### src/rtl/cpu_sequencer.sv
// cpu_sequencer: multicycle FETCH/DECODE/EXEC/MEM control sequencer for the
// 16-bit CPU. Produces the per-cycle load/write strobes for IR, PC, register
// file and data memory, and holds the architectural N/Z flag register.
module cpu_sequencer (
    input  logic       clk,
    input  logic       reset,
    input  logic [4:0] opcode,
    input  logic       alu_n,
    input  logic       alu_z,
    input  logic       mem_ready,
    output logic       mem_req,
    output logic       mem_we,
    output logic       mem_sel,
    output logic       ir_load,
    output logic       pc_we,
    output logic [1:0] pc_src,
    output logic       reg_we,
    output logic       flag_n,
    output logic       flag_z,
    output logic       illegal,
    output logic [1:0] state
);

    typedef enum logic [1:0] {
        S_FETCH  = 2'd0,
        S_DECODE = 2'd1,
        S_EXEC   = 2'd2,
        S_MEM    = 2'd3
    } state_t;

    localparam logic [1:0] PC_SRC_TARGET = 2'b00;
    localparam logic [1:0] PC_SRC_REG    = 2'b01;
    localparam logic [1:0] PC_SRC_INCR   = 2'b10;

    state_t state_reg;
    state_t state_next;
    logic   flag_n_reg;
    logic   flag_z_reg;

    // Opcode classification
    logic op_legal;
    logic op_reg_write;
    logic op_flags;
    logic op_jump;
    logic op_jump_reg;
    logic op_cond_z;
    logic op_cond_n;
    logic op_mem;
    logic op_store;
    logic jump_taken;

    // Classify the latched opcode into the action groups the FSM needs
    always_comb begin
        op_legal     = 1'b1;
        op_reg_write = 1'b0;
        op_flags     = 1'b0;
        op_jump      = 1'b0;
        op_jump_reg  = 1'b0;
        op_cond_z    = 1'b0;
        op_cond_n    = 1'b0;
        op_mem       = 1'b0;
        op_store     = 1'b0;
        case (opcode)
            5'b00000: op_reg_write = 1'b1;                               // mv
            5'b00001: begin op_reg_write = 1'b1; op_flags = 1'b1; end    // add
            5'b00010: begin op_reg_write = 1'b1; op_flags = 1'b1; end    // sub
            5'b00011: op_flags = 1'b1;                                   // cmp
            5'b00100: op_mem = 1'b1;                                     // ld
            5'b00101: begin op_mem = 1'b1; op_store = 1'b1; end          // st
            5'b10000: op_reg_write = 1'b1;                               // mvi
            5'b10001: begin op_reg_write = 1'b1; op_flags = 1'b1; end    // addi
            5'b10010: begin op_reg_write = 1'b1; op_flags = 1'b1; end    // subi
            5'b10011: op_flags = 1'b1;                                   // cmpi
            5'b10110: op_reg_write = 1'b1;                               // mvhi
            5'b01000: begin op_jump = 1'b1; op_jump_reg = 1'b1; end      // jr
            5'b01001: begin op_jump = 1'b1; op_jump_reg = 1'b1; op_cond_z = 1'b1; end // jzr
            5'b01010: begin op_jump = 1'b1; op_jump_reg = 1'b1; op_cond_n = 1'b1; end // jnr
            5'b01100: begin op_jump = 1'b1; op_jump_reg = 1'b1; op_reg_write = 1'b1; end // callr
            5'b11000: op_jump = 1'b1;                                    // j
            5'b11001: begin op_jump = 1'b1; op_cond_z = 1'b1; end        // jz
            5'b11010: begin op_jump = 1'b1; op_cond_n = 1'b1; end        // jn
            5'b11100: begin op_jump = 1'b1; op_reg_write = 1'b1; end     // call
            default:  op_legal = 1'b0;
        endcase
    end

    // Branch conditions look at the flags registered before this EXEC
    assign jump_taken = op_jump
                      & (~op_cond_z | flag_z_reg)
                      & (~op_cond_n | flag_n_reg);

    // State register
    always_ff @(posedge clk) begin
        if (reset) begin
            state_reg <= S_FETCH;
        end else begin
            state_reg <= state_next;
        end
    end

    // N/Z flags: loaded from the ALU at the end of a flag-setting EXEC
    always_ff @(posedge clk) begin
        if (reset) begin
            flag_n_reg <= 1'b0;
            flag_z_reg <= 1'b0;
        end else if (state_reg == S_EXEC && op_flags) begin
            flag_n_reg <= alu_n;
            flag_z_reg <= alu_z;
        end
    end

    // Next state and strobes; handshake strobes are Mealy on mem_ready
    always_comb begin
        state_next = state_reg;
        mem_req    = 1'b0;
        mem_we     = 1'b0;
        mem_sel    = 1'b0;
        ir_load    = 1'b0;
        pc_we      = 1'b0;
        pc_src     = PC_SRC_INCR;
        reg_we     = 1'b0;
        illegal    = 1'b0;
        case (state_reg)
            S_FETCH: begin
                mem_req = 1'b1;
                if (mem_ready) begin
                    ir_load    = 1'b1;
                    pc_we      = 1'b1;
                    state_next = S_DECODE;
                end
            end
            S_DECODE: begin
                illegal    = ~op_legal;
                state_next = S_EXEC;
            end
            S_EXEC: begin
                reg_we = op_reg_write;
                pc_we  = jump_taken;
                if (op_jump) begin
                    pc_src = op_jump_reg ? PC_SRC_REG : PC_SRC_TARGET;
                end
                state_next = op_mem ? S_MEM : S_FETCH;
            end
            S_MEM: begin
                mem_req = 1'b1;
                mem_sel = 1'b1;
                mem_we  = op_store;
                if (mem_ready) begin
                    reg_we     = ~op_store;
                    state_next = S_FETCH;
                end
            end
            default: state_next = S_FETCH;
        endcase
        // Reset silences every output, abandoning any access in flight
        if (reset) begin
            mem_req = 1'b0;
            mem_we  = 1'b0;
            mem_sel = 1'b0;
            ir_load = 1'b0;
            pc_we   = 1'b0;
            pc_src  = 2'b00;
            reg_we  = 1'b0;
            illegal = 1'b0;
        end
    end

    assign flag_n = flag_n_reg & ~reset;
    assign flag_z = flag_z_reg & ~reset;
    assign state  = reset ? 2'b00 : state_reg;

endmodule

### config.mk
export PLATFORM = asap7
export DESIGN_NAME = cpu_sequencer
export DESIGN_NICKNAME = d
export VERILOG_FILES = /design/src/rtl/cpu_sequencer.sv
export SDC_FILE = /design/constraint.sdc
export NUM_CORES = 1
export LEC_CHECK = 0
export BUFFER_PORTS_ARGS = -buffer_cell BUFx2_ASAP7_75t_R
export CELL_PAD_IN_SITES_DETAIL_PLACEMENT = 1
export CELL_PAD_IN_SITES_GLOBAL_PLACEMENT = 2
export CORE_MARGIN = 1
export CORE_UTILIZATION = 29
export CORNER = WC
export CTS_CLUSTER_DIAMETER = 40
export DETAILED_ROUTE_END_ITERATION = 10
export PLACE_DENSITY = 0.82
export SLEW_MARGIN = 10
export SYNTH_ARGS = -nofsm -noshare
export SYNTH_HDL_FRONTEND = slang
export SYNTH_SLANG_ARGS = --single-unit
### constraint.sdc
# times in ps, capacitances in fF
create_clock -name clk -period 710 [get_ports clk]
set_clock_uncertainty 20 [all_clocks]
set_input_delay 35.5 -clock clk [delete_from_list [all_inputs] [get_ports clk]]
set_output_delay 35.5 -clock clk [all_outputs]
set_load 1 [all_outputs]
### asap7_excerpts/config.mk
# Excerpt of asap7/config.mk
# The design's config.mk overrides what is set with ?=.
export DONT_USE_CELLS          = *x1p*_ASAP7* *xp*_ASAP7*
export DONT_USE_CELLS          += SDF* ICG*
export IO_PLACER_H             ?= M4
export IO_PLACER_V             ?= M5
export PLACE_DENSITY ?= 0.60
export MIN_ROUTING_LAYER       ?= M2
export MIN_CLK_ROUTING_LAYER   ?= M4
export MAX_ROUTING_LAYER       ?= M7
### asap7_excerpts/tech.lef
# Excerpt of asap7/lef/asap7_tech_1x_201209.lef
LAYER M1
  TYPE ROUTING ;
  DIRECTION VERTICAL ;
  PITCH 0.036 ;
  WIDTH 0.018 ;
END M1
LAYER M2
  TYPE ROUTING ;
  DIRECTION HORIZONTAL ;
  WIDTH 0.018 ;
  PITCH 0.045 0.036 ;
END M2
LAYER M3
  TYPE ROUTING ;
  DIRECTION VERTICAL ;
  PITCH 0.036 ;
  WIDTH 0.018 ;
END M3
LAYER M4
  TYPE ROUTING ;
  DIRECTION HORIZONTAL ;
  PITCH 0.048 ;
  WIDTH 0.024 ;
END M4
LAYER M5
  TYPE ROUTING ;
  DIRECTION VERTICAL ;
  PITCH 0.048 ;
  WIDTH 0.024 ;
END M5
LAYER M6
  TYPE ROUTING ;
  DIRECTION HORIZONTAL ;
  PITCH 0.064 ;
  WIDTH 0.032 ;
END M6
LAYER M7
  TYPE ROUTING ;
  DIRECTION VERTICAL ;
  PITCH 0.064 ;
  WIDTH 0.032 ;
  TYPE ROUTING ;
  DIRECTION VERTICAL ;
END M7
# Excerpt of asap7/lef/asap7sc7p5t_28_R_1x_220121a.lef
SITE asap7sc7p5t
  CLASS CORE ;
  SIZE 0.054 BY 0.270 ;
END asap7sc7p5t
### asap7_excerpts/setRC.tcl
# Excerpt of asap7/setRC.tcl
# kohm/um and fF/um, for estimates until the routed wires are extracted.
set_layer_rc -layer M2 -resistance 4.62311E-02 -capacitance 1.84542E-01
set_layer_rc -layer M3 -resistance 3.63251E-02 -capacitance 1.53955E-01
set_layer_rc -layer M4 -resistance 2.03083E-02 -capacitance 1.89434E-01
set_layer_rc -layer M5 -resistance 1.93005E-02 -capacitance 1.71593E-01
set_layer_rc -layer M6 -resistance 1.18619E-02 -capacitance 1.76146E-01
set_layer_rc -layer M7 -resistance 1.25311E-02 -capacitance 1.47030E-01
set_wire_rc -signal -resistance 3.23151E-02 -capacitance 1.73323E-01
set_wire_rc -clock -resistance 5.13971E-02 -capacitance 1.44549E-01
### asap7_excerpts/cells.lib
/* Excerpt of the cell library that the flow read, with its values unchanged. Cells: for some kinds
   of gate, the type with the most total area after synthesis of run 1. Some cells of the worst
   setup path after layout of run 1 are included. Some of that path's arcs have their delay table,
   with only the index points near the path's slews and loads. Of an arc's conditions, only those
   that set its delay on the path are kept. The other tables are samples, cut to their first index
   points. All files have the units and conditions of the first. Other cells, attributes and tables
   are omitted. */
/* asap7/lib/NLDM/asap7sc7p5t_AO_RVT_SS_nldm_211120.lib.gz */
library (asap7sc7p5t_AO_RVT_SS_nldm_211120) {
  delay_model : table_lookup;
  capacitive_load_unit (1,ff);
  leakage_power_unit : "1pW";
  time_unit : "1ps";
  voltage_unit : "1V";
  nom_temperature : 100;
  nom_voltage : 0.63;
  operating_conditions (PVT_0P63V_100C) {
    process : 1;
    temperature : 100;
    voltage : 0.63;
  }
  lu_table_template (delay_template_7x7_x1) {
    variable_1 : input_net_transition;
    variable_2 : total_output_net_capacitance;
  }
  cell (AO21x1_ASAP7_75t_R) {
    area : 0.08748;
    pin (Y) {
      direction : output;
      function : "(A1 * A2) + (B)";
      timing () {
        related_pin : "B";
        timing_sense : positive_unate;
        timing_type : combinational;
        when : "(!A1 * A2)";
        cell_fall (delay_template_7x7_x1) {
          index_1 ("20, 40, 80");
          index_2 ("0.72, 1.44, 2.88");
          values ( \
            "34.9007, 39.5338, 47.4676", \
            "39.6074, 44.2429, 52.202", \
            "46.4002, 51.3717, 59.6695" \
          );
        }
      }
    }
    pin (A1) {
      direction : input;
      capacitance : 0.514506;
      rise_capacitance : 0.514506;
      fall_capacitance : 0.50706;
    }
    pin (A2) {
      direction : input;
      capacitance : 0.528252;
      rise_capacitance : 0.528014;
      fall_capacitance : 0.528252;
    }
    pin (B) {
      direction : input;
      capacitance : 0.529141;
      rise_capacitance : 0.525341;
      fall_capacitance : 0.529141;
    }
  }
}
/* asap7/lib/NLDM/asap7sc7p5t_INVBUF_RVT_SS_nldm_220122.lib.gz */
library (asap7sc7p5t_INVBUF_RVT_SS_nldm_211120) {
  lu_table_template (delay_template_7x7_x1) {
    variable_1 : input_net_transition;
    variable_2 : total_output_net_capacitance;
  }
  cell (BUFx2_ASAP7_75t_R) {
    area : 0.0729;
    pin (Y) {
      direction : output;
      function : "A";
      timing () {
        related_pin : "A";
        timing_sense : positive_unate;
        timing_type : combinational;
        cell_fall (delay_template_7x7_x1) {
          index_1 ("10, 20");
          index_2 ("1.44, 2.88");
          values ( \
            "29.3422, 33.9744", \
            "32.9584, 37.607" \
          );
        }
      }
    }
    pin (A) {
      direction : input;
      capacitance : 0.5065;
      rise_capacitance : 0.5065;
      fall_capacitance : 0.506375;
    }
  }
  cell (BUFx6f_ASAP7_75t_R) {
    area : 0.1458;
    leakage_power () {
      value : 5657.71;
    }
    pin (Y) {
      direction : output;
      function : "A";
    }
    pin (A) {
      direction : input;
      capacitance : 1.11924;
      rise_capacitance : 1.11924;
      fall_capacitance : 1.11802;
    }
  }
  cell (INVx1_ASAP7_75t_R) {
    area : 0.04374;
    leakage_power () {
      value : 707.158;
    }
    pin (Y) {
      direction : output;
      function : "!A";
      timing () {
        related_pin : "A";
        timing_sense : negative_unate;
        timing_type : combinational;
        cell_fall (delay_template_7x7_x1) {
          index_1 ("40, 80, 160");
          index_2 ("1.44, 2.88, 5.76");
          values ( \
            "23.5335, 31.9242, 45.8725", \
            "32.2549, 44.0278, 61.344", \
            "43.8698, 60.0924, 84.6722" \
          );
        }
      }
    }
    pin (A) {
      direction : input;
      capacitance : 0.578766;
      rise_capacitance : 0.578766;
      fall_capacitance : 0.578112;
    }
  }
}
/* asap7/lib/NLDM/asap7sc7p5t_OA_RVT_SS_nldm_211120.lib.gz */
library (asap7sc7p5t_OA_RVT_SS_nldm_211120) {
  lu_table_template (delay_template_7x7_x1) {
    variable_1 : input_net_transition;
    variable_2 : total_output_net_capacitance;
  }
  power_lut_template (power_template_7x7_x1) {
    variable_1 : input_transition_time;
    variable_2 : total_output_net_capacitance;
  }
  cell (OA211x2_ASAP7_75t_R) {
    area : 0.11664;
    leakage_power () {
      value : 2244.72;
    }
    pin (Y) {
      direction : output;
      function : "(A1 * B * C) + (A2 * B * C)";
      timing () {
        related_pin : "B";
        timing_sense : positive_unate;
        timing_type : combinational;
        when : "(A1 * A2 * C)";
        cell_fall (delay_template_7x7_x1) {
          index_1 ("10, 20");
          index_2 ("1.44, 2.88");
          values ( \
            "54.3689, 60.5942", \
            "57.5715, 63.7942" \
          );
        }
      }
      internal_power () {
        related_pin : "C";
        when : "(!A1 * A2 * B)";
        rise_power (power_template_7x7_x1) {
          index_1 ("5, 10, 20");
          index_2 ("1.44, 2.88");
          values ( \
            "0.144204, 0.147983", \
            "0.143526, 0.147316", \
            "0.142332, 0.146423" \
          );
        }
      }
    }
    pin (A1) {
      direction : input;
      capacitance : 0.452518;
      rise_capacitance : 0.450054;
      fall_capacitance : 0.452518;
    }
    pin (A2) {
      direction : input;
      capacitance : 0.481403;
      rise_capacitance : 0.481403;
      fall_capacitance : 0.480953;
    }
    pin (B) {
      direction : input;
      capacitance : 0.364942;
      rise_capacitance : 0.364942;
      fall_capacitance : 0.359935;
    }
    pin (C) {
      direction : input;
      capacitance : 0.375156;
      rise_capacitance : 0.375156;
      fall_capacitance : 0.368269;
    }
  }
}
/* asap7/lib/NLDM/asap7sc7p5t_SEQ_RVT_SS_nldm_220123.lib */
library (asap7sc7p5t_SEQ_RVT_SS_nldm_220123) {
  lu_table_template (delay_template_7x7) {
    variable_1 : input_net_transition;
    variable_2 : total_output_net_capacitance;
  }
  power_lut_template (passive_power_template_7x1) {
    variable_1 : input_transition_time;
  }
  cell (DFFHQNx1_ASAP7_75t_R) {
    area : 0.2916;
    leakage_power () {
      value : 3148.24;
    }
    pin (QN) {
      direction : output;
      function : "IQN";
      timing () {
        related_pin : "CLK";
        timing_sense : non_unate;
        timing_type : rising_edge;
        cell_rise (delay_template_7x7) {
          index_1 ("5, 10, 20");
          index_2 ("5.76, 11.52, 23.04");
          values ( \
            "110.158, 148.157, 222.098", \
            "111.962, 149.964, 223.905", \
            "115.641, 153.635, 227.579" \
          );
        }
      }
    }
    pin (CLK) {
      direction : input;
      capacitance : 0.446638;
      rise_capacitance : 0.446567;
      fall_capacitance : 0.446638;
      internal_power () {
        when : "(!D * !QN)";
        fall_power (passive_power_template_7x1) {
          index_1 ("5, 10, 20");
          values ( \
            "0.451302, 0.449199, 0.445102" \
          );
        }
      }
    }
    pin (D) {
      direction : input;
      capacitance : 0.524726;
      rise_capacitance : 0.524726;
      fall_capacitance : 0.518657;
    }
    ff (IQN,IQNN) {
      clocked_on : "CLK";
      next_state : "!D";
    }
  }
}
/* asap7/lib/NLDM/asap7sc7p5t_SIMPLE_RVT_SS_nldm_211120.lib.gz */
library (asap7sc7p5t_SIMPLE_RVT_SS_nldm_211120) {
  lu_table_template (delay_template_7x7_x1) {
    variable_1 : input_net_transition;
    variable_2 : total_output_net_capacitance;
  }
  cell (AND2x4_ASAP7_75t_R) {
    area : 0.1458;
    pin (Y) {
      direction : output;
      function : "(A * B)";
      timing () {
        related_pin : "A";
        timing_sense : positive_unate;
        timing_type : combinational;
        cell_fall (delay_template_7x7_x1) {
          index_1 ("40, 80");
          index_2 ("2.88, 5.76");
          values ( \
            "41.166, 45.7894", \
            "52.9337, 57.8123" \
          );
        }
      }
    }
    pin (A) {
      direction : input;
      capacitance : 0.952813;
      rise_capacitance : 0.952813;
      fall_capacitance : 0.933266;
    }
    pin (B) {
      direction : input;
      capacitance : 0.914873;
      rise_capacitance : 0.914334;
      fall_capacitance : 0.914873;
    }
  }
}
; ---- Word level (Yosys, flattened, before mapping)
; Cells that the tools add are included.
[op_classes]
n_bitwise = 11
shift = 0
addsub = 0
reduce_logical = 13
mux = 34
n_div = 0
n_mul = 0
order_cmp = 0
n_eq_ne = 23
[ops]
columns = op, n
row1 = $eq 5x5->1 const B, 9
row2 = $mux 1, 24
row3 = $eq 5x4->1 const B, 4
row4 = $reduce_or 19->1, 1
row5 = $mux 2, 7
row6 = $eq 5x2->1 const B, 2
row7 = $eq 5x3->1 const B, 2
row8 = $reduce_or 9->1, 1
row9 = $pmux 2 s4, 1
row10 = $reduce_or 2->1, 4
row11 = $reduce_or 8->1, 1
row12 = $reduce_or 6->1, 1
row13 = $eq 5x1->1 const B, 1
row14 = $logic_not 5->1, 1
row15 = $not 1->1, 5
row16 = $and 1x1->1, 4
row17 = $eq 2x2->1 const B, 2
row18 = $ne 2x2->1 const B, 2
row19 = $pmux 1 s2, 2
row20 = $reduce_or 4->1, 1
row21 = $eq 2x1->1 const B, 1
row22 = $logic_not 2->1, 1
row23 = $or 1x1->1, 2
row24 = $reduce_and 2->1, 1
row25 = $logic_and 1x1->1, 1
[totals]
mem_bits_rw = 0
latch_bits = 0
rom_bits = 0
inputBits = 10
memories = 0
register_bits = 4

; ---- Depth between registers and ports, before layout
; Gate-level depths: netlist of run 1.
[logic_depth]
depth_word = 9
ltp_mapped = 6
depth_no_buf = 4

; ---- Worst setup path after synthesis of run 1
; Ideal clock, no wire load.
[synth_timing]
path_kind = register to register
start = register state_reg[0]
end = register flag_n_reg
setup_ps = 26.8
stages_incl_launch_ff = 7
t_required_ps = 663.2
t_arrival_ps = 301.4
path_slack_ps = 361.8
cell_sequence = DFFHQNx1 > BUFx4f > INVx1 > OR5x1 > NAND2x1 > OA211x2 > BUFx6f
[synth_via]
elab_chain_cells = 2
[synth_rtl]
columns = item, line_no
row1 = "start, declared", 35  ; state_t state_reg;
row2 = "start signal, assigned", 97  ; state_reg <= state_next;
row3 = $eq 2x2->1, 106  ; end else if (state_reg == S_EXEC && op_flags) begin
row4 = $logic_and 1x1->1, 106
row5 = "end signal, assigned", 107  ; flag_n_reg <= alu_n;
row6 = "end, declared", 37  ; logic flag_n_reg;
; Every way passes these cells.
; A chain may end at the register's enable or synchronous reset.

; ---- Final worst setup path of run 1
[layout_timing]
start = register state_reg[0]
end = output reg_we
[layout_via]
elab_chain_cells = 3
word_cells_on_any_way = 4
[layout_rtl]
columns = item, line_no
row1 = $eq 2x2->1, 123  ; case (state_reg)
row2 = $pmux 1 s2 (*), 123
row3 = $mux 1 (*), 156  ; if (reset) begin
row4 = "end, declared", 17  ; output logic reg_we,
; Every way passes the cells marked *; elsewhere a longest branch is shown, timed or not.

; ---- The excerpt's cells in the synthesized netlist of run 1
[synth_cell_usage]
columns = cell_type, n, area_um2
row1 = DFFHQNx1, 4, 1.166
row2 = OA211x2, 7, 0.816
row3 = INVx1, 11, 0.481
row4 = BUFx6f, 3, 0.437
row5 = AO21x1, 3, 0.262
row6 = BUFx2, 3, 0.219
row7 = AND2x4, 1, 0.146
row8 = types not in the excerpt (17), 35, 3.601
row9 = all cells, 67, 7.130

; ---- Worst setup path after layout of run 1, arc by arc
; Extracted parasitics: loads include the wires, and delays are computed at the effective capacitance, not at the whole load.
[layout_launch]
path_kind = register to output
launch_clk_at_ps = 49.5
[layout_arcs]
columns = cell_type, pins, edge_in_out, wire_delay_in_ps, input_transition_ps, output_load_fF, arc_delay_ps
row1 = DFFHQNx1, CLK to QN, rise to rise, 0.0, 13.6, 6.77, 119.6
row2 = INVx1, A to Y, rise to fall, 0.5, 114.2, 2.77, 49.8
row3 = AND2x4, A to Y, fall to fall, 0.1, 55.0, 1.71, 43.6
row4 = OA211x2, B to Y, fall to fall, 0.1, 13.2, 0.71, 52.2
row5 = AO21x1, B to Y, fall to fall, 0.1, 20.5, 0.58, 34.1
row6 = BUFx2, A to Y, fall to fall, 0.0, 13.6, 1.12, 29.6
[layout_capture]
t_arrival_ps = 379.3
t_required_ps = 654.5
path_slack_ps = 275.2

==> flow_summary.yaml, run 1 <==
die:
  die_width_um: 6.96
  num_rows: 18
  die_area_sq_um: 48.4
  initial_core_util_pct: 29.9
  io-pin-count: 23
  die_h_um: 6.96
  fp.coreArea_sq_um: 23.9
finish:
  area.growth.synth_to_final_pct: 29.2
  largest_register_ffs: 2
  final_cell_mix: "BUFx2, INVx1, OA211x2"
  fin_cells: 121
  drive_gt1_share_pct: 56.5
  mostFrequentLayoutCell: "BUFx2"
  fin_nets: 97
  n_fill_cell: 172
  n_antenna_cell: 0
clock_network:
  htreeDepth: 1
  cts_tree: "done"
  postCtsHoldBufs: 1
  clk_latency_ps: 49
  clk_pin_slew_ps: 14
  cts_buffers: 3
  post_cts_resize_count: 0
  post_cts.repair.setup_buffers: 0
  clock_sinks: 4
  cts-root-buf: "BUFx2"
  clock_path_buffers: 2
global_routing:
  grt_pass1_wl_um: 279
  grt_max_degree: 9
  grt_usage_pct: 4.47
  first_global_vias: 706
  grt_overflow_total: 0
detailed_routing:
  drc_errors: 0
  wirelength_um: 158
  wl_per_cell_um: 1.31
  first_pass_iters: 2
  vias: 627
  ant_nets: 0
  drt_iter0_markers: 11
  viasPerCell: 5.18
synthesis:
  netlist.area_leader.share_pct: 16.4
  synth_warnings: 1
  synth_largest_area_cell: "DFFHQNx1"
  ys_top_cells_by_area: "DFFHQNx1, OA211x2, INVx1"
  synth_nets: 77
  synth_seq_area_share_pct: 16.4
  synthCells: 67
  synth_cell_type_count: 24
  synth_seq_cells: 4
  synth_area_sq_um: 7.13
  synth_area_per_cell_sq_um: 0.106
sta:
  slew_violations: 0
  fin_crit_ps: 435
  period_share_pct: 61.2
  hold_ws_ps: 13.0
  final_hold_viol_count: 0
  max-slew-margin-rel_pct: 64.3
  fmax_ghz: 2.30
  setup_tns_ps: 0
  finalSetupViolations: 0
  worstMarginPinSlew_ps: 114
  rsz0062_at_grt: "no"
worst_hold_path:
  hp-class: "in2reg"
worst_setup_path:
  arrival_ps: 379
  crit_path_end_kind: "output port"
  start_kind: "flip-flop"
  crit_path_max_fanout: 8
  path_class: "reg2out"
  crit_required_ps: 655
placed_design:
  dp_hpwl_um: 136
  port_buffers: 22
  placedCellCount: 117
  gp_congestion: 0.491
power:
  peakVddDrop_v: 0.000384
  p_per_area_mw_per_mm2: 1870
  power.total_mw: 0.0172
  power.leakage_nw: 118
status:
  outcome: "finished clean"
flow_run:
  maxCapViolCount: 0
## kinds of logic after synthesis
| group | count (synthesis) | share of synthesized area [%] |
|---|---|---|
| simple gates | 26 | 36.4 |
| fa+ha+maj | 1 | 1.84 |
| compound gates | 17 | 26.6 |
| buf+inv | 19 | 18.8 |
| flops | 4 | 16.4 |
## critical path: stages (launching register included)
cell	delay (ps)
DFFHQNx1	120
INVx1	50
AND2x4	44
OA211x2	52
AO21x1	34
BUFx2	30
## worst paths after layout
check	startpoint	end	slack, ps	depth (start not counted)
worst max-delay path	state_reg[0]$_SDFFE_PP0P_	reg_we	275	5
worst min-delay path	reset	state_reg[1]$_SDFFE_PP0P_	13	2
worst max register to register	state_reg[0]$_SDFFE_PP0P_	flag_n_reg$_SDFFE_PP0P_	345	4
worst min register to register	flag_z_reg$_SDFFE_PP0P_	flag_z_reg$_SDFFE_PP0P_	114	2
## power by group
group	switching, mW	internal [mW]	leakage [nW]	total, mW
Clock	0.00200	0.00330	2.83	0.00531
Combinational	0.00272	0.00299	104	0.00582
Sequential	0.000487	0.00559	10.5	0.00609
## area by class of cell
| cell class | count | area [sq um] | share of cell area [%] |
|---|---|---|---|
| sequential | 4 | 1.17 | 12.7 |
| clock buffer | 3 | 0.219 | 2.37 |
| multi-input combinational | 44 | 4.62 | 50.2 |
| inverter | 11 | 0.481 | 5.22 |
| tap | 36 | 1.05 | 11.4 |
| timing repair buffer | 23 | 1.68 | 18.2 |
## metrics by stage
stage	util [%]	setup WS, ps	cell area [sq um]
after floorplan	-	362	7.13
after global placement	37.4	332	8.92
after detailed placement	37.4	327	8.92
after CTS	38.6	272	9.21
after global routing	38.6	256	9.21
final	38.6	275	9.21
## synth_stat cells
| master | instances |
|---|---|
| BUFx6f | 3 |
| BUFx3 | 1 |
| OAI21x1 | 1 |
| AND2x4 | 1 |
| AO32x1 | 1 |
| AND3x1 | 4 |
| AOI211x1 | 1 |
| DFFHQNx1 | 4 |
| BUFx2 | 3 |
| OR4x2 | 1 |
| NOR2x2 | 3 |
| INVx1 | 11 |
| BUFx4f | 1 |
| OR4x1 | 2 |
| NOR2x1 | 4 |
| AND2x2 | 4 |
| MAJx2 | 1 |
| NAND2x1 | 4 |
| OR2x2 | 1 |
| OR5x1 | 1 |
| OA211x2 | 7 |
| OR3x1 | 1 |
| OA21x2 | 4 |
| AO21x1 | 3 |
## metal layers
metal	GRT usage, %	wire (um)	part of all wire, %	vias to the layer above
M1	-	-	-	260
M2	9.28	66	42	315
M3	8.02	69	44	37
M4	2.30	12	7.6	15
M5	2.52	10	6.3	0
M6	0	0	0	0
M7	0	0	0	-
Power figures use the tool's default switching activity.
==> run 2: changes to the inputs <==
--- a/config.mk
+++ b/config.mk
@@ -9,11 +9,11 @@
 export CELL_PAD_IN_SITES_DETAIL_PLACEMENT = 1
 export CELL_PAD_IN_SITES_GLOBAL_PLACEMENT = 2
 export CORE_MARGIN = 1
-export CORE_UTILIZATION = 29
+export CORE_UTILIZATION = 24
 export CORNER = WC
 export CTS_CLUSTER_DIAMETER = 40
 export DETAILED_ROUTE_END_ITERATION = 10
-export PLACE_DENSITY = 0.82
+export PLACE_DENSITY = 0.73
 export SLEW_MARGIN = 10
 export SYNTH_ARGS = -nofsm -noshare
 export SYNTH_HDL_FRONTEND = slang
==> constraint.sdc (replaced) <==
# times in ps, capacitances in fF
create_clock -name clk -period 360 [get_ports clk]
set_clock_uncertainty 20 [all_clocks]
set_input_delay 18 -clock clk [delete_from_list [all_inputs] [get_ports clk]]
set_output_delay 18 -clock clk [all_outputs]
set_load 1 [all_outputs]
==> run 2 against run 1 <==
Effect of this change:
- the run now ends with setup timing unresolved
- count of clock-buffer cells in the layout unchanged
- critical endpoint unchanged
- clock power up 100%
- first-iteration DRC count rose to 3.0 times the previous value
- worst hold slack better by 6.5 ps
- highest routed layer unchanged
- non-clock buffer count up 10
- die area up 15%
- final area up 11%
- combinational power up 140%
- critical path depth unchanged
- global-route usage down 0.21 points
- sequential power up 90%
- register-to-register slack worse by 300 ps
==> flow_summary.yaml, run 2 (same netlist as run 1, synthesis figures left out) <==
detailed_routing:
  wirelength_um: 182
  wl_m2_um: 69
  drc_errors: 0
  ant_nets: 0
  drt_iter0_markers: 33
  first_pass_iters: 2
  wl_m4_um: 21
  wl_per_cell_um: 1.37
  vias: 683
  m3_length_um: 82
  viasPerCell: 5.14
global_routing:
  grt_usage_pct: 4.26
  grt_overflow_total: 0
  first_global_vias: 704
  grt_max_degree: 9
  grt_pass1_wl_um: 307
sta:
  finalSetupViolations: 4
  max-slew-margin-rel_pct: 76.2
  fin_crit_ps: 367
  fmax_ghz: 2.72
  final.setup.worst_slack_ps: -7.06
  setup_tns_ps: -19.6
  rsz0062_at_grt: "yes"
  worstMarginPinSlew_ps: 76.3
  final_hold_viol_count: 0
  period_share_pct: 102
  slew_violations: 0
clock_network:
  clk_latency_ps: 51
  cts_tree: "done"
  clock_sinks: 4
  htreeDepth: 1
  cts_buffers: 3
  clk_pin_slew_ps: 15
  clock_path_buffers: 2
  cts-root-buf: "BUFx2"
worst_setup_path:
  arrival_ps: 329
  path_class: "reg2out"
  crit_path_end_kind: "output port"
  r2r_start: "state_reg[1]$_SDFFE_PP0P_"
  crit_required_ps: 322
  start_kind: "flip-flop"
  crit_path_max_fanout: 7
  crit_start: "state_reg[1]$_SDFFE_PP0P_"
power:
  peakVddDrop_v: 0.000974
  swShare_pct: 30.6
  pwr-share-comb_pct: 38.3
  p_int_mw: 0.0250
  p_per_area_mw_per_mm2: 3540
  power_switching_mw: 0.0111
  clkPwrFrac_pct: 29.7
  power.leakage_nw: 140
  seqPwrFrac_pct: 32.0
finish:
  mostFrequentLayoutCell: "BUFx2"
  area.growth.synth_to_final_pct: 43.6
  fin_nets: 107
  final_core_util_pct: 36.9
  n_antenna_cell: 0
  largest_register_ffs: 2
  final_cell_mix: "BUFx2, INVx1, OA211x2"
  drive_gt1_share_pct: 62.1
worst_hold_path:
  hp-class: "in2reg"
  min-delay-start: "reset"
die:
  io-pin-count: 23
  die_area_sq_um: 55.5
  num_rows: 19
  die_h_um: 7.45
  fp.coreArea_sq_um: 27.7
  die_width_um: 7.45
  initial_core_util_pct: 25.7
placed_design:
  port_buffers: 22
  place_ws_ps: 15.8
  gp_congestion: 0.463
  dp_hpwl_um: 145
status:
  outcome: "finished, violations left"
  failed_checks: "setup timing"
flow_run:
  maxCapViolCount: 0
-- run 2: metrics by stage --
stage	hold slack, ps	total power, mW	instances	cell area [sq um]
after CTS	20.3	0.0362	133	10.2
after global routing	23.0	0.0374	133	10.2
final	19.5	0.0362	133	10.2
after detailed placement	35.8	0.0240	121	9.13
after global placement	35.1	0.0240	121	9.13
after floorplan	0.649	0.0207	67	7.13
-- run 2: path summary, 6_finish.rpt --
path,endpoint,slack (ps),depth (start not counted)
max,reg_we,-7,5
min,state_reg[1]$_SDFFE_PP0P_,19,3
max reg2reg,flag_n_reg$_SDFFE_PP0P_,41,3
min reg2reg,flag_z_reg$_SDFFE_PP0P_,115,2
-- run 2: power by group through the flow --
stage	registers, mW	logic [mW]	clock network [mW]
3_3_place_gp	0.0118	0.0121	0
6_report	0.0116	0.0139	0.0107
4_1_cts	0.0116	0.0138	0.0108
5_1_grt	0.0117	0.0146	0.0111
2_1_floorplan	0.0114	0.00931	0
3_5_place_dp	0.0118	0.0122	0
-- run 2: cell type report --
class | instances | area (sq um)
Fill cell | 203 | 17.5
Multi-Input combinational cell | 44 | 4.68
Timing Repair Buffer | 33 | 2.57
Sequential cell | 4 | 1.18
Tap cell | 38 | 1.11
Inverter | 11 | 0.481
Clock buffer | 3 | 0.219
-- run 2: worst max-delay path, stage by stage, from the launching register on --
cell	delay, ps
DFFHQNx2	105
NOR2x2	26
AND2x4	34
OA211x2	51
AO21x1	34
BUFx3	27
-- run 2: timing repair --
action,4_1_cts,5_1_grt
hold buffers,4,0
hold endpoints to repair,3,0
pin swaps,5,2
endpoints found under the setup margin,5,5
gates resized for setup,8,1
setup buffers,5,0
-- run 2: routing by layer --
| layer | vias up | part of all wire, % | GRT usage [%] |
|---|---|---|---|
| M3 | 39 | 45 | 8.13 |
| M4 | 10 | 12 | 3.19 |
| M5 | 0 | 4.4 | 1.33 |
| M7 | - | 0 | 0 |
| M2 | 354 | 38 | 8.25 |
| M6 | 0 | 0 | 0 |
| M1 | 280 | - | - |
==> run 3: changes to the inputs <==
--- a/config.mk
+++ b/config.mk
@@ -9,11 +9,12 @@
 export CELL_PAD_IN_SITES_DETAIL_PLACEMENT = 1
 export CELL_PAD_IN_SITES_GLOBAL_PLACEMENT = 2
 export CORE_MARGIN = 1
-export CORE_UTILIZATION = 24
+export CORE_UTILIZATION = 25
 export CORNER = WC
+export CTS_BUF_LIST = BUFx4_ASAP7_75t_R
 export CTS_CLUSTER_DIAMETER = 40
 export DETAILED_ROUTE_END_ITERATION = 10
-export PLACE_DENSITY = 0.73
+export PLACE_DENSITY = 0.76
 export SLEW_MARGIN = 10
 export SYNTH_ARGS = -nofsm -noshare
 export SYNTH_HDL_FRONTEND = slang
==> run 3 against run 2 <==
Effect of this change:
- register-to-register slack about the same
- non-clock buffer count grew 6
- sequential power about the same
- final area rose by 5.4%
- fmax fell by 5.4%
- the run still ends with setup timing unresolved
- combinational power grew 9%
- routed wire length is 7.7% higher
- critical path depth increased by 1
==> flow_summary.yaml, run 3 (same netlist as run 1, synthesis figures left out) <==
worst_setup_path:
  crit_slowest_cell: "DFFHQNx1"
  reg2reg_depth: 4
  crit_required_ps: 322
  ff2ff_setup_slack_ps: 41
  cp_cell_sequence: "BUFx3, NOR2x2, AND2x4, OA211x2, AO21x1, BUFx3"
  path_class: "reg2out"
  slowest_delay_ps: 86
  crit_buf_inv: 2
  cp_common_cell: "BUFx3"
  cp_top_family: "flip-flops"
  crit_path_end_kind: "output port"
  r2r_start: "state_reg[1]$_SDFFE_PP0P_"
  timing.rr.end: "flag_n_reg$_SDFFE_PP0P_"
  arrival_ps: 350
  start_kind: "flip-flop"
  crit_path_max_fanout: 3
clock_network:
  htreeDepth: 1
  cts-root-buf: "BUFx4"
  cts_buffers: 3
  clk_latency_ps: 63
  clock_path_buffers: 2
  cts_tree: "done"
  clk_pin_slew_ps: 15
  clock_sinks: 4
finish:
  area.growth.synth_to_final_pct: 51.3
  final_cell_mix: "BUFx2, BUFx3, INVx1"
  largest_register_ffs: 2
  drive_gt1_share_pct: 64.4
  n_antenna_cell: 0
  final_core_util_pct: 39.7
  fin_nets: 113
  mostFrequentLayoutCell: "BUFx2"
sta:
  final_hold_viol_count: 0
  worstMarginPinSlew_ps: 77.4
  setup_tns_ps: -89.7
  fmax_ghz: 2.58
  hold_ws_ps: 7.02
  finalSetupViolations: 5
  final.setup.worst_slack_ps: -28.0
  period_share_pct: 108
  fin_crit_ps: 388
  slew_violations: 0
  rsz0062_at_grt: "yes"
  max-slew-margin-rel_pct: 75.8
power:
  clkPwrFrac_pct: 37.5
  pwr-share-comb_pct: 35.7
  swShare_pct: 27.1
  power_switching_mw: 0.0115
  seqPwrFrac_pct: 26.8
  peakVddDrop_v: 0.00113
  p_int_mw: 0.0307
  p_per_area_mw_per_mm2: 3920
  power.leakage_nw: 155
global_routing:
  grt_pass1_wl_um: 315
  first_global_vias: 713
  grt_usage_pct: 4.67
  grt_max_degree: 9
  grt_overflow_total: 0
detailed_routing:
  wl_m4_um: 19
  drc_errors: 0
  wl_per_cell_um: 1.41
  ant_nets: 0
  vias: 704
  drt_iter0_markers: 11
  viasPerCell: 5.06
  wl_m2_um: 71
  m3_length_um: 98
  wirelength_um: 196
  first_pass_iters: 2
die:
  initial_core_util_pct: 26.3
  die_width_um: 7.34
  die_area_sq_um: 53.9
  num_rows: 19
  io-pin-count: 23
  die_h_um: 7.34
  fp.coreArea_sq_um: 27.1
flow_run:
  maxCapViolCount: 0
status:
  failed_checks: "setup timing"
  outcome: "finished, violations left"
worst_hold_path:
  hp-class: "in2reg"
  min-delay-start: "reset"
  min_to: "state_reg[1]$_SDFFE_PP0P_"
  hold_depth: 3
placed_design:
  place_ws_ps: 17.4
  dp_hpwl_um: 143
  gp_congestion: 0.478
  port_buffers: 22
-- run 3: cell count changes in the layout (fill, tap and decap cells not counted), sizes merged --
cell / previous run / this run
BUF: 36 / 42
-- run 3: worst register-to-register path: stages, from the launching register on --
cell and delay, ps:
DFFHQNx1 87, BUFx3 40, OR5x1 88, NAND2x1 25
OA211x2 41
-- run 3: worst max-delay path by stage --
stage,startpoint,to,cells after the start
2_1_floorplan,state_reg[0]$_SDFFE_PP0P_,flag_n_reg$_SDFFE_PP0P_,6
3_3_place_gp,state_reg[1]$_SDFFE_PP0P_,reg_we,5
3_5_place_dp,state_reg[1]$_SDFFE_PP0P_,reg_we,5
4_1_cts,state_reg[1]$_SDFFE_PP0P_,reg_we,6
5_1_grt,state_reg[1]$_SDFFE_PP0P_,reg_we,6
6_report,state_reg[1]$_SDFFE_PP0P_,reg_we,6
-- run 3: layout make-up --
| cell class | count | area, sq um |
|---|---|---|
| clock buffers | 3 | 0.306 |
| fillers | 196 | 16.4 |
| inverters | 11 | 0.510 |
| multi-input cells | 44 | 4.62 |
| flip-flops and latches | 4 | 1.17 |
| well taps | 38 | 1.11 |
| repair buffers | 39 | 3.08 |
-- run 3: through the flow --
stage | area, sq um | total power [mW] | cells
after detailed placement | 9.13 | 0.0240 | 121
after global placement | 9.13 | 0.0239 | 121
after global routing | 10.8 | 0.0440 | 139
after CTS | 10.5 | 0.0418 | 137
after floorplan | 7.13 | 0.0207 | 67
final | 10.8 | 0.0423 | 139
-- run 3: metal layers --
layer / track usage, % / part of all wire, % / up-vias
M6: 0 / 0 / 0
M4: 2.33 / 9.7 / 11
M2: 9.13 / 36 / 358
M3: 9.43 / 50 / 43
M5: 1.89 / 3.1 / 0
M7: 0 / 0 / -
M1: - / - / 292
-- run 3: what timing repair did --
action                                 CTS  global route
setup buffers                            8             2
endpoints found under the hold margin    3             0
pin swaps                                5             3
setup endpoints to repair                5             8
hold buffers                             5             0
resized for setup                        7             5
-- run 3: power groups by stage --
stage / Sequential, mW / Combinational [mW] / Clock [mW]
after floorplan: 0.0114 / 0.00931 / 0
after global placement: 0.0118 / 0.0121 / 0
after detailed placement: 0.0118 / 0.0121 / 0
after CTS: 0.0113 / 0.0145 / 0.0160
after global routing: 0.0114 / 0.0159 / 0.0168
final: 0.0113 / 0.0151 / 0.0159
